### config.mk
export PLATFORM = asap7
export DESIGN_NAME = gen_sweep_ctrl
export DESIGN_NICKNAME = d
export VERILOG_FILES = /design/src/rtl/gen_sweep_pkg.sv /design/src/rtl/gen_attn_ramp.sv /design/src/rtl/gen_sweep_ctrl.sv
export SDC_FILE = /design/constraint.sdc
export NUM_CORES = 1
export LEC_CHECK = 0
export BUFFER_PORTS_ARGS = -buffer_cell BUFx2_ASAP7_75t_R
export CORE_MARGIN = 0.75
export CORE_UTILIZATION = 30
export CORNER = TC
export CTS_CLUSTER_SIZE = 40
export DETAILED_ROUTE_END_ITERATION = 12
export HOLD_SLACK_MARGIN = 6.0
export REMOVE_ABC_BUFFERS = 1
export SYNTH_ARGS = -nofsm -noshare
export SYNTH_HDL_FRONTEND = slang
export SYNTH_HIERARCHICAL = 1
export SYNTH_MINIMUM_KEEP_SIZE = 0
export SYNTH_SLANG_ARGS = --single-unit
### constraint.sdc
# times in ps, capacitances in fF
create_clock -name adc_clk -period 930 [get_ports adc_clk]
set_input_delay 46.5 -clock adc_clk [delete_from_list [all_inputs] [get_ports adc_clk]]
set_output_delay 46.5 -clock adc_clk [all_outputs]
set_load 10 [all_outputs]
### src/rtl/gen_sweep_pkg.sv
// Shared constants for the generator sweep sequencer: register map, CTRL bits, state encoding.
package gen_sweep_pkg;

  localparam int unsigned PHASE_W_DEF = 48;
  localparam int unsigned ATTN_W_DEF  = 18;
  localparam int unsigned DWELL_W_DEF = 32;
  localparam int unsigned NSTEP_W_DEF = 16;
  localparam int unsigned RAMP_SH_DEF = 8;

  localparam int unsigned CFG_ADDR_W = 3;
  localparam int unsigned CFG_DATA_W = 32;

  localparam logic [2:0] CFG_START_H = 3'd0;
  localparam logic [2:0] CFG_START_L = 3'd1;
  localparam logic [2:0] CFG_STEP_H  = 3'd2;
  localparam logic [2:0] CFG_STEP_L  = 3'd3;
  localparam logic [2:0] CFG_DWELL   = 3'd4;
  localparam logic [2:0] CFG_NSTEPS  = 3'd5;
  localparam logic [2:0] CFG_ATTN    = 3'd6;
  localparam logic [2:0] CFG_CTRL    = 3'd7;

  localparam int unsigned CTRL_START = 0;
  localparam int unsigned CTRL_STOP  = 1;
  localparam int unsigned CTRL_LOOP  = 2;
  localparam int unsigned CTRL_DIR   = 3;

  // STEP is the last cycle of every point; DWELL covers the cycles before it.
  localparam int unsigned STATE_W = 3;
  localparam logic [2:0] ST_IDLE    = 3'd0;
  localparam logic [2:0] ST_DWELL   = 3'd1;
  localparam logic [2:0] ST_STEP    = 3'd2;
  localparam logic [2:0] ST_RAMP_UP = 3'd3;
  localparam logic [2:0] ST_RAMP_DN = 3'd4;

endpackage

### src/rtl/gen_attn_ramp.sv
// Gain ramp: moves level toward target by a fixed step every 2^RAMP_SH cycles, saturating at target.
// Only built when GEN_SWEEP_RAMP_EN is defined.
`ifdef GEN_SWEEP_RAMP_EN
module gen_attn_ramp
  import gen_sweep_pkg::*;
#(
  parameter int unsigned ATTN_W  = ATTN_W_DEF,
  parameter int unsigned RAMP_SH = RAMP_SH_DEF
) (
  input  logic                     clk,
  input  logic                     reset,
  input  logic                     init,
  input  logic                     run,
  input  logic signed [ATTN_W-1:0] init_val,
  input  logic signed [ATTN_W-1:0] target,
  output logic signed [ATTN_W-1:0] level,
  output logic                     settled_c
);

  localparam logic signed [ATTN_W:0] RAMP_STEP = (ATTN_W+1)'(1) << (ATTN_W - 11);

  logic [RAMP_SH-1:0]       tick_q;
  logic signed [ATTN_W:0]   ext_lvl, ext_tgt, up, dn;
  logic signed [ATTN_W-1:0] nxt;

  // One guard bit keeps the +/- step from overflowing before the saturation compare.
  always_comb begin
    ext_lvl = {level[ATTN_W-1], level};
    ext_tgt = {target[ATTN_W-1], target};
    up      = ext_lvl + RAMP_STEP;
    dn      = ext_lvl - RAMP_STEP;
    nxt     = level;
    if (ext_lvl < ext_tgt) begin
      nxt = (up >= ext_tgt) ? target : ATTN_W'(up);
    end else if (ext_lvl > ext_tgt) begin
      nxt = (dn <= ext_tgt) ? target : ATTN_W'(dn);
    end
  end

  assign settled_c = (level == target);

  always_ff @(posedge clk) begin
    if (reset) begin
      tick_q <= '0;
      level  <= '0;
    end else if (init) begin
      tick_q <= '0;
      level  <= init_val;
    end else if (run) begin
      tick_q <= tick_q + RAMP_SH'(1);
      if (&tick_q) level <= nxt;
    end
  end

endmodule
`endif

### src/rtl/gen_sweep_ctrl.sv
// Frequency-sweep / attenuation sequencer feeding DDS phase increment and generator gain.
// Optional gain ramping on start/stop is enabled by defining GEN_SWEEP_RAMP_EN.
module gen_sweep_ctrl
  import gen_sweep_pkg::*;
#(
  parameter int unsigned PHASE_W = PHASE_W_DEF,
  parameter int unsigned ATTN_W  = ATTN_W_DEF,
  parameter int unsigned DWELL_W = DWELL_W_DEF,
  parameter int unsigned NSTEP_W = NSTEP_W_DEF,
  parameter int unsigned RAMP_SH = RAMP_SH_DEF
) (
  input  logic                     adc_clk,
  input  logic                     reset,
  input  logic                     cfg_wr,
  input  logic [CFG_ADDR_W-1:0]    cfg_addr,
  input  logic [CFG_DATA_W-1:0]    cfg_data,
  output logic [PHASE_W-1:0]       gen_phase_inc,
  output logic signed [ATTN_W-1:0] gen_attn,
  output logic                     sweep_busy,
  output logic                     sweep_done,
  output logic [NSTEP_W-1:0]       step_idx
);

  logic [STATE_W-1:0]       state_q, state_d;
  logic [PHASE_W-1:0]       start_sh_q, start_sh_d, step_sh_q, step_sh_d;
  logic [DWELL_W-1:0]       dwell_sh_q, dwell_sh_d;
  logic [NSTEP_W-1:0]       nsteps_sh_q, nsteps_sh_d;
  logic signed [ATTN_W-1:0] attn_reg_q, attn_reg_d;
  logic                     loop_sh_q, loop_sh_d, dir_sh_q, dir_sh_d;
  logic [PHASE_W-1:0]       step_a_q, step_a_d;
  logic [NSTEP_W-1:0]       nsteps_a_q, nsteps_a_d;
  logic [DWELL_W-1:0]       dwell_a_q, dwell_a_d, dwell_cnt_q, dwell_cnt_d;
  logic                     loop_a_q, loop_a_d, dir_a_q, dir_a_d;
  logic [PHASE_W-1:0]       phase_q, phase_d;
  logic signed [ATTN_W-1:0] attn_q, attn_d;
  logic [NSTEP_W-1:0]       idx_q, idx_d;
  logic                     busy_q, busy_d, done_q, done_d, muted_q, muted_d;

  logic                     start_w, stop_w, load_pt;
  logic [DWELL_W-1:0]       dwell_eff;
  logic [STATE_W-1:0]       first_state;

  assign start_w     = cfg_wr && (cfg_addr == CFG_CTRL) && cfg_data[CTRL_START];
  assign stop_w      = cfg_wr && (cfg_addr == CFG_CTRL) && cfg_data[CTRL_STOP];
  assign dwell_eff   = (dwell_sh_q == '0) ? DWELL_W'(1) : dwell_sh_q;
  assign first_state = (dwell_eff == DWELL_W'(1)) ? ST_STEP : ST_DWELL;

`ifdef GEN_SWEEP_RAMP_EN
  logic                     ramp_init, ramp_run, ramp_settled_c;
  logic signed [ATTN_W-1:0] ramp_init_val, ramp_target, ramp_level;

  assign ramp_run    = ((state_q == ST_RAMP_UP) || (state_q == ST_RAMP_DN)) && !ramp_init;
  assign ramp_target = (state_q == ST_RAMP_DN) ? '0 : attn_reg_q;

  gen_attn_ramp #(
    .ATTN_W  (ATTN_W),
    .RAMP_SH (RAMP_SH)
  ) u_ramp (
    .clk       (adc_clk),
    .reset     (reset),
    .init      (ramp_init),
    .run       (ramp_run),
    .init_val  (ramp_init_val),
    .target    (ramp_target),
    .level     (ramp_level),
    .settled_c (ramp_settled_c)
  );
`endif

  always_ff @(posedge adc_clk) begin
    if (reset) begin
      state_q     <= ST_IDLE;
      start_sh_q  <= '0;
      step_sh_q   <= '0;
      dwell_sh_q  <= '0;
      nsteps_sh_q <= '0;
      attn_reg_q  <= '0;
      loop_sh_q   <= 1'b0;
      dir_sh_q    <= 1'b0;
      step_a_q    <= '0;
      nsteps_a_q  <= '0;
      dwell_a_q   <= '0;
      dwell_cnt_q <= '0;
      loop_a_q    <= 1'b0;
      dir_a_q     <= 1'b0;
      phase_q     <= '0;
      attn_q      <= '0;
      idx_q       <= '0;
      busy_q      <= 1'b0;
      done_q      <= 1'b0;
      muted_q     <= 1'b1;
    end else begin
      state_q     <= state_d;
      start_sh_q  <= start_sh_d;
      step_sh_q   <= step_sh_d;
      dwell_sh_q  <= dwell_sh_d;
      nsteps_sh_q <= nsteps_sh_d;
      attn_reg_q  <= attn_reg_d;
      loop_sh_q   <= loop_sh_d;
      dir_sh_q    <= dir_sh_d;
      step_a_q    <= step_a_d;
      nsteps_a_q  <= nsteps_a_d;
      dwell_a_q   <= dwell_a_d;
      dwell_cnt_q <= dwell_cnt_d;
      loop_a_q    <= loop_a_d;
      dir_a_q     <= dir_a_d;
      phase_q     <= phase_d;
      attn_q      <= attn_d;
      idx_q       <= idx_d;
      busy_q      <= busy_d;
      done_q      <= done_d;
      muted_q     <= muted_d;
    end
  end

  always_comb begin
    state_d     = state_q;
    start_sh_d  = start_sh_q;
    step_sh_d   = step_sh_q;
    dwell_sh_d  = dwell_sh_q;
    nsteps_sh_d = nsteps_sh_q;
    attn_reg_d  = attn_reg_q;
    loop_sh_d   = loop_sh_q;
    dir_sh_d    = dir_sh_q;
    step_a_d    = step_a_q;
    nsteps_a_d  = nsteps_a_q;
    dwell_a_d   = dwell_a_q;
    dwell_cnt_d = dwell_cnt_q;
    loop_a_d    = loop_a_q;
    dir_a_d     = dir_a_q;
    phase_d     = phase_q;
    attn_d      = attn_q;
    idx_d       = idx_q;
    done_d      = 1'b0;
    muted_d     = muted_q;
    load_pt     = 1'b0;
`ifdef GEN_SWEEP_RAMP_EN
    ramp_init     = 1'b0;
    ramp_init_val = '0;
`endif

    // Config writes land in shadow registers; the sweep only sees them at START or loop reload.
    if (cfg_wr) begin
      case (cfg_addr)
        CFG_START_H: start_sh_d[PHASE_W-1:16] = cfg_data[PHASE_W-17:0];
        CFG_START_L: start_sh_d[15:0]         = cfg_data[15:0];
        CFG_STEP_H:  step_sh_d[PHASE_W-1:16]  = cfg_data[PHASE_W-17:0];
        CFG_STEP_L:  step_sh_d[15:0]          = cfg_data[15:0];
        CFG_DWELL:   dwell_sh_d               = cfg_data[DWELL_W-1:0];
        CFG_NSTEPS:  nsteps_sh_d              = cfg_data[NSTEP_W-1:0];
        CFG_ATTN: begin
          attn_reg_d = cfg_data[ATTN_W-1:0];
          if (!muted_q) attn_d = cfg_data[ATTN_W-1:0];
        end
        CFG_CTRL: begin
          loop_sh_d = cfg_data[CTRL_LOOP];
          dir_sh_d  = cfg_data[CTRL_DIR];
        end
        default: ;
      endcase
    end

    if (stop_w) begin
`ifdef GEN_SWEEP_RAMP_EN
      if (state_q != ST_IDLE) begin
        state_d       = ST_RAMP_DN;
        ramp_init     = 1'b1;
        ramp_init_val = attn_q;
      end else begin
        attn_d  = '0;
        muted_d = 1'b1;
      end
`else
      state_d = ST_IDLE;
      attn_d  = '0;
      muted_d = 1'b1;
`endif
    end else if (start_w) begin
      load_pt  = 1'b1;
      loop_a_d = loop_sh_d;
      dir_a_d  = dir_sh_d;
      muted_d  = 1'b0;
      attn_d   = attn_reg_q;
    end else begin
      case (state_q)
        ST_DWELL: begin
          dwell_cnt_d = dwell_cnt_q - DWELL_W'(1);
          if (dwell_cnt_q <= DWELL_W'(2)) state_d = ST_STEP;
        end
        ST_STEP: begin
          if (idx_q == nsteps_a_q) begin
            if (loop_a_q) begin
              load_pt = 1'b1;
            end else begin
              state_d = ST_IDLE;
              done_d  = 1'b1;
            end
          end else begin
            phase_d     = dir_a_q ? (phase_q - step_a_q) : (phase_q + step_a_q);
            idx_d       = idx_q + NSTEP_W'(1);
            dwell_cnt_d = dwell_a_q;
            state_d     = (dwell_a_q == DWELL_W'(1)) ? ST_STEP : ST_DWELL;
          end
        end
`ifdef GEN_SWEEP_RAMP_EN
        ST_RAMP_UP: begin
          attn_d = ramp_level;
          if (ramp_settled_c) begin
            dwell_cnt_d = dwell_a_q;
            state_d     = (dwell_a_q == DWELL_W'(1)) ? ST_STEP : ST_DWELL;
          end
        end
        ST_RAMP_DN: begin
          attn_d = ramp_level;
          if (ramp_settled_c) begin
            state_d = ST_IDLE;
            muted_d = 1'b1;
          end
        end
`endif
        default: ;
      endcase
    end

    // Load the first point of a sweep from the shadow registers.
    if (load_pt) begin
      phase_d     = start_sh_q;
      idx_d       = '0;
      step_a_d    = step_sh_q;
      nsteps_a_d  = nsteps_sh_q;
      dwell_a_d   = dwell_eff;
      dwell_cnt_d = dwell_eff;
      state_d     = first_state;
    end

`ifdef GEN_SWEEP_RAMP_EN
    if (start_w && !stop_w) begin
      state_d       = ST_RAMP_UP;
      attn_d        = '0;
      ramp_init     = 1'b1;
      ramp_init_val = '0;
    end
`endif

    busy_d = (state_d != ST_IDLE);
  end

  assign gen_phase_inc = phase_q;
  assign gen_attn      = attn_q;
  assign sweep_busy    = busy_q;
  assign sweep_done    = done_q;
  assign step_idx      = idx_q;

endmodule
==> results of run 1 <==
==> state kept, by name, indices dropped and copies added, names as in the netlist, 16 cells and up <==
name,flops
step_idx,16
nsteps_sh_q,16
dwell_sh_q,32
step_sh_q,48
gen_phase_inc,48
dwell_cnt_q,32
attn_reg_q,18
dwell_a_q,32
nsteps_a_q,16
step_a_q,48
start_sh_q,48
gen_attn,18
==> cells in the final DEF, fill, tap and decap left out, types with 23 or more instances in the layout <==
cell type  netlist  routed
AO21x1         124     123
NAND2x1        350     350
OA21x2          70      70
AND5x1          29      29
AOI21x1         89      89
MAJx2           26      26
DFFHQNx1       380     380
AND4x1          95      95
OA222x2         28      28
BUFx2          188     166
OR4x1           23      23
AND3x1          71      71
OA211x2        327     327
OR3x1           64      64
AND2x2          79      79
NOR2x1          97      97
INVx1          184     182
XNOR2x2        124     124
OAI21x1         38      38
OR2x2           46      46
XOR2x2          35      35
==> power by group <==
group          total, mW  internal (mW)  leakage, nW  switching (mW)
Sequential         0.514          0.501         83.6          0.0132
Clock              0.377          0.191         14.1           0.187
Combinational      0.341          0.170          257           0.170
Total               1.23          0.862          355           0.370
==> worst reg2reg max path, stage delays in order, from the launching register on <==
cell and delay (ps):
DFFHQNx1 112, INVx2 106, BUFx6f 75, AO21x1 60, AND5x1 31, AO21x1 37, OR4x1 69, OR3x1 48
NOR2x1 12, AO221x1 25, AO21x1 35, XNOR2x2 43, OA222x2 30, NOR2x1 11
==> cells by family (layout without fill, tap and decap cells) <==
kind of cell,after synthesis,after routing,synth area share [%]
AO/OA/AOI/OAI,788,788,27.9
adder cells (fa/ha/maj),27,27,1.06
XOR/XNOR,164,164,7.72
flip-flops,380,380,32.4
AND/OR/NAND/NOR,882,882,24.0
buffers and inverters,389,414,6.89
==> what timing repair did <==
action | 4_1_cts | 5_1_grt
hold buffers | 43 | 2
resized for setup | 0 | 0
endpoints found under the hold margin | 104 | 2
==> stage by stage <==
step                area, µm²  total power [mW]
global placement          346             0.866
global route              359              1.26
floorplan                 326             0.823
CTS                       359              1.24
finish                    359              1.23
detailed placement        346             0.866
==> layer usage <==
metal	vias up	track usage [%]	wire length [µm]
M5	0	0.968	146
M6	0	0	0
M3	1167	16.1	4110
M4	137	1.04	619
M1	9378	-	-
M2	14200	20.7	3690
M7	-	0	0
==> worst min path at each step <==
stage	start	end	slack (ps)	cells after the start
2_1_floorplan	reset	gen_phase_inc[7]	41	1
3_3_place_gp	muted_q	muted_q	52	1
3_5_place_dp	muted_q	muted_q	52	1
4_1_cts	cfg_data[8]	attn_reg_q[8]	6	2
5_1_grt	cfg_data[27]	step_sh_q[43]	6	3
6_report	reset	dwell_a_q[11]	10	3
==> final cells by class <==
cell class	count	area [µm²]	area share, %
inverters	185	8.16	2.27
flip-flops and latches	380	111	30.8
repair buffers	189	14.5	4.02
clock buffers	27	7.99	2.22
well taps	311	9.07	2.52
multi-input cells	1861	207	57.6
clock inverters	13	1.79	0.499
==> flow_metrics.env, run 1 <==
export IMPL_grt_pass1_wl_mm=12.6
export IMPL_critPathBufInv=2
export IMPL_portBuffers=121
export IMPL_drc=0
export IMPL_initial_core_util_pct=30.3
export IMPL_nFillCells=5125
export IMPL_worst_slew_pin_slew_ps=272
export IMPL_min_period_over_period_pct=76.7
export IMPL_synth_largest_area_cell="DFFHQNx1"
export IMPL_cp_max_fo=52
export IMPL_path_depth=13
export IMPL_fp_dieW_um=35.2
export IMPL_viasPerCell=8.37
export IMPL_startpoint="dir_a_q"
export IMPL_cts_htree_levels=1
export IMPL_ant_nets=0
export IMPL_synthCells=2630
export IMPL_track_usage_pct=8.03
export IMPL_die_y_um=35.2
export IMPL_nets=2679
export IMPL_period_minus_slack_ps=713
export IMPL_place_gp_congestion=0.551
export IMPL_yosysUniqueCellTypes=47
export IMPL_worstSetupEndpoint="gen_phase_inc[31]"
export IMPL_whs_ps=9.70
export IMPL_slew_headroom_pct=14.9
export IMPL_drive_gt1_share_pct=38.6
export IMPL_reg2reg_slack_ps=217
export IMPL_core_um2=1130
export IMPL_ys_seq_area_share_pct=32.4
export IMPL_grt_max_degree=108
export IMPL_dp_hpwl_mm=6.00
export IMPL_worstPathRequired_ps=1004
export IMPL_timing_rr_start="dir_a_q"
export IMPL_placed_cells=2881
export IMPL_synthTopCellsByCount="DFFHQNx1, NAND2x1, OA211x2, BUFx2, INVx1"
export IMPL_area_delta_synth_final_pct=5.26
export IMPL_worst_setup_path_end_kind="flop"
export IMPL_status="finished, final reports clean"
export IMPL_grt_pass1_vias=21300
export IMPL_syn_area_um2=342
export IMPL_synthTopCellsByArea="DFFHQNx1, OA211x2, NAND2x1, XNOR2x2, BUFx2"
export IMPL_leakage_nw=355
export IMPL_fmax_ghz=1.40
export IMPL_overflow=0
export IMPL_clock_path_buffers=3
export IMPL_dp_slack_ps=239
export IMPL_drt_iter0_markers=649
export IMPL_synth_seq_cells=380
export IMPL_rsz0062_at_grt="no"
export IMPL_timing_hold_violations_final=0
export IMPL_path_delay_family="compound AO/OA/AOI/OAI gates"
export IMPL_fin_cells=2966
export IMPL_dieArea_um2=1240
export IMPL_numCtsBuffers=23
export IMPL_critPathKind="reg2reg"
export IMPL_powerDensity_nw_per_um2=3430
export IMPL_cp_start_kind="flop"
export IMPL_synthArstFlopShare_pct=0
export IMPL_cts_tree="done"
export IMPL_yosysWarnings=32
export IMPL_dr_pass1_iters=4
export IMPL_tns_ps=0
export IMPL_drv_cap=0
export IMPL_ir_drop_mv=1.99
export IMPL_ff2ff_path_depth=13
export IMPL_yosysTopAreaCellShare_pct=32.4
export IMPL_crit_arrival_ps=788
export IMPL_clock_latency_ps=96
export IMPL_reg2reg_to="gen_phase_inc[31]"
export IMPL_routed_wl_mm=8.57
export IMPL_cp_common_cell="AO21x1"
export IMPL_post_cts_setup_buffers=0
export IMPL_cts_sinks=380
export IMPL_synthFlopType="DFFHQNx1"
export IMPL_path_cells="INVx2 > BUFx6f > AO21x1 > AND5x1 > AO21x1 > OR4x1 > OR3x1 > NOR2x1 > AO221x1 > AO21x1 > XNOR2x2 > OA222x2 > NOR2x1"
export IMPL_clkTransAtPathRegs_ps=19
export IMPL_clockRootBuffer="BUFx8"
export IMPL_post_route_util_pct=31.9
export IMPL_num_vias=24800
export IMPL_synth_most_common_cell="DFFHQNx1"
export IMPL_antenna_cells=0
export IMPL_num_rows=124
export IMPL_syn_area_per_cell_um2=0.130
export IMPL_detail_route_wl_per_cell_um=2.89
export IMPL_critPathMaxStageDelay_ps=112
export IMPL_worst_path_max_delay_cell="DFFHQNx1"
export IMPL_setup_ws_ps=217
export IMPL_min_path_type="in2reg"
export IMPL_finalClockSkew_ps=10.6
export IMPL_pin_count=122
export IMPL_finalSetupViolCount=0
export IMPL_slew_viol_final=0
Note: power is estimated with default switching activity, not from simulation.
==> run 2: changes to the inputs <==
==> constraint.sdc (replaced) <==
# times in ps, capacitances in fF
create_clock -name adc_clk -period 590 [get_ports adc_clk]
set_input_delay 29.5 -clock adc_clk [delete_from_list [all_inputs] [get_ports adc_clk]]
set_output_delay 29.5 -clock adc_clk [all_outputs]
set_load 10 [all_outputs]
==> run 2 against run 1 <==
Net effect:
- core utilization rose by 0.79 points
- maximum frequency grew 25%
- clock skew increased by 1.8 ps
- setup slack got worse by 200 ps
- hold slack worse by 0.47 ps
- sequential share of layout area decreased by 0.74 points
- register-to-register slack got worse by 200 ps
- non-clock buffer count increased by 96
- highest routed layer unchanged
==> flow_metrics.env, run 2 (synthesis gave the netlist of run 1 again) <==
export IMPL_worst_setup_path_end_kind="flop"
export IMPL_cts_tree="done"
export IMPL_antenna_cells=0
export IMPL_cp_max_fo=9
export IMPL_p_sw_share_pct=29.4
export IMPL_grt_max_degree=114
export IMPL_hold_depth=3
export IMPL_pin_count=122
export IMPL_die_y_um=35.2
export IMPL_timing_hold_violations_final=0
export IMPL_reg2reg_to="gen_phase_inc[31]"
export IMPL_clock_path_buffers=3
export IMPL_critPathKind="reg2reg"
export IMPL_slew_headroom_pct=17.7
export IMPL_combinationalPowerShare_pct=27.4
export IMPL_routed_wl_mm=8.95
export IMPL_hp_start="cfg_data[10]"
export IMPL_grt_pass1_wl_mm=12.9
export IMPL_worst_slew_pin_slew_ps=263
export IMPL_startpoint="step_a_q[11]"
export IMPL_cp_start_kind="flop"
export IMPL_drc=0
export IMPL_min_period_over_period_pct=96.5
export IMPL_powerDensity_nw_per_um2=5450
export IMPL_p_int_mw=1.42
export IMPL_finalSetupViolCount=0
export IMPL_period_minus_slack_ps=569
export IMPL_worstPathRequired_ps=666
export IMPL_min_path_type="in2reg"
export IMPL_numCtsBuffers=23
export IMPL_switchingPower_mw=0.590
export IMPL_p_clk_share_pct=32.2
export IMPL_multiInputGateArea_um2=207
export IMPL_ir_drop_mv=2.39
export IMPL_cts_sinks=380
export IMPL_fin_cells=3064
export IMPL_num_rows=124
export IMPL_track_usage_pct=8.33
export IMPL_crit_arrival_ps=645
export IMPL_num_vias=25300
export IMPL_ant_nets=0
export IMPL_clockRootBuffer="BUFx8"
export IMPL_path_cells="AND4x1 > AND5x2 > BUFx3 > AOI22x1 > NAND2x1 > XNOR2x2 > OR4x1 > OR2x2 > NOR2x1 > AO21x1 > XNOR2x2 > OA222x2 > NOR2x1"
export IMPL_area_delta_synth_final_pct=7.86
export IMPL_drive_gt1_share_pct=40.7
export IMPL_register_area_um2=111
export IMPL_portBuffers=121
export IMPL_status="finished, final reports clean"
export IMPL_initial_core_util_pct=30.3
export IMPL_dp_slack_ps=19.7
export IMPL_drv_cap=0
export IMPL_worstSetupEndpoint="gen_phase_inc[31]"
export IMPL_grt_pass1_vias=21600
export IMPL_final_common_cell="DFFHQNx1"
export IMPL_power_frac_seq_pct=40.3
export IMPL_core_um2=1130
export IMPL_tns_ps=0
export IMPL_nets=2776
export IMPL_slew_viol_final=0
export IMPL_leakage_nw=371
export IMPL_setup_ws_ps=20.7
export IMPL_fp_dieW_um=35.2
export IMPL_final_cell_mix="DFFHQNx1, NAND2x1, OA211x2, BUFx2, INVx1"
export IMPL_whs_ps=9.23
export IMPL_cts_htree_levels=1
export IMPL_overflow=0
export IMPL_rsz0062_at_grt="no"
export IMPL_timing_rr_start="step_a_q[11]"
export IMPL_reg2reg_slack_ps=21
export IMPL_clock_latency_ps=99
export IMPL_critPathMaxStageDelay_ps=77
export IMPL_placed_cells=2918
export IMPL_dr_pass1_iters=5
export IMPL_fmax_ghz=1.76
export IMPL_dieArea_um2=1240
export IMPL_clkTransAtPathRegs_ps=17
export IMPL_ff2ff_path_depth=13
export IMPL_dp_hpwl_mm=6.20
export IMPL_drt_iter0_markers=621
export IMPL_finalClockSkew_ps=12.5
export IMPL_worst_path_max_delay_cell="DFFHQNx1"
export IMPL_place_gp_congestion=0.557
export IMPL_nFillCells=5258
export IMPL_viasPerCell=8.27
export IMPL_detail_route_wl_per_cell_um=2.92
[run 2: cell count changes in the layout (fill, tap and decap cells not counted), sizes merged]
cell / change
AND5: +1
BUF: +103
INV: -4
CKINVDC: -2
[run 2: stage by stage]
stage	util (%)	area (µm²)	power [mW]
after global routing	32.7	368	2.05
after floorplan	-	326	1.30
after CTS	32.6	368	2.01
final	32.7	368	2.01
after detailed placement	31.0	350	1.37
after global placement	31.0	350	1.37
[run 2: final cells by class]
| class | instances | share of cell area, % |
|---|---|---|
| multi-input cells | 1862 | 56.3 |
| repair buffers | 285 | 6.11 |
| inverters | 185 | 2.22 |
| flip-flops and latches | 380 | 30.1 |
| well taps | 311 | 2.46 |
| clock inverters | 7 | 0.257 |
| clock buffers | 34 | 2.59 |
[run 2: per-layer routing]
layer,vias up,wire length [µm],track usage (%)
M1,9577,-,-
M2,14500,3760,20.7
M3,1108,4400,17.2
M4,137,680,1.41
M5,0,110,0.829
M6,0,0,0
M7,-,0,0
[run 2: worst min-delay path by stage]
| stage | to | slack (ps) |
|---|---|---|
| floorplan | gen_phase_inc[7] | 24 |
| global placement | muted_q | 52 |
| detailed placement | muted_q | 53 |
| CTS | start_sh_q[14] | 6 |
| global route | attn_reg_q[7] | 7 |
| finish | attn_reg_q[10] | 9 |
[run 2: power groups by stage]
| stage | registers, mW | logic (mW) | clock network [mW] |
|---|---|---|---|
| floorplan | 0.833 | 0.464 | 0 |
| global placement | 0.836 | 0.534 | 0 |
| detailed placement | 0.836 | 0.534 | 0 |
| CTS | 0.810 | 0.548 | 0.651 |
| global route | 0.809 | 0.574 | 0.671 |
| finish | 0.809 | 0.551 | 0.647 |
[run 2: repair_timing]
item | 4_1_cts | 5_1_grt
hold buffers | 101 | 1
setup endpoints to repair | 0 | 3
setup buffers | 0 | 2
hold endpoints to repair | 175 | 1
resized for setup | 0 | 0
[run 2: critical path, delay by kind of cell, from the launching register on]
kind,cells,cell delay [ps]
and+or+nand+nor,7,255
xor gates and xnor gates,2,90
buffers and inverters,1,31
AOI/OAI and AO/OA,3,87
DFF,1,77
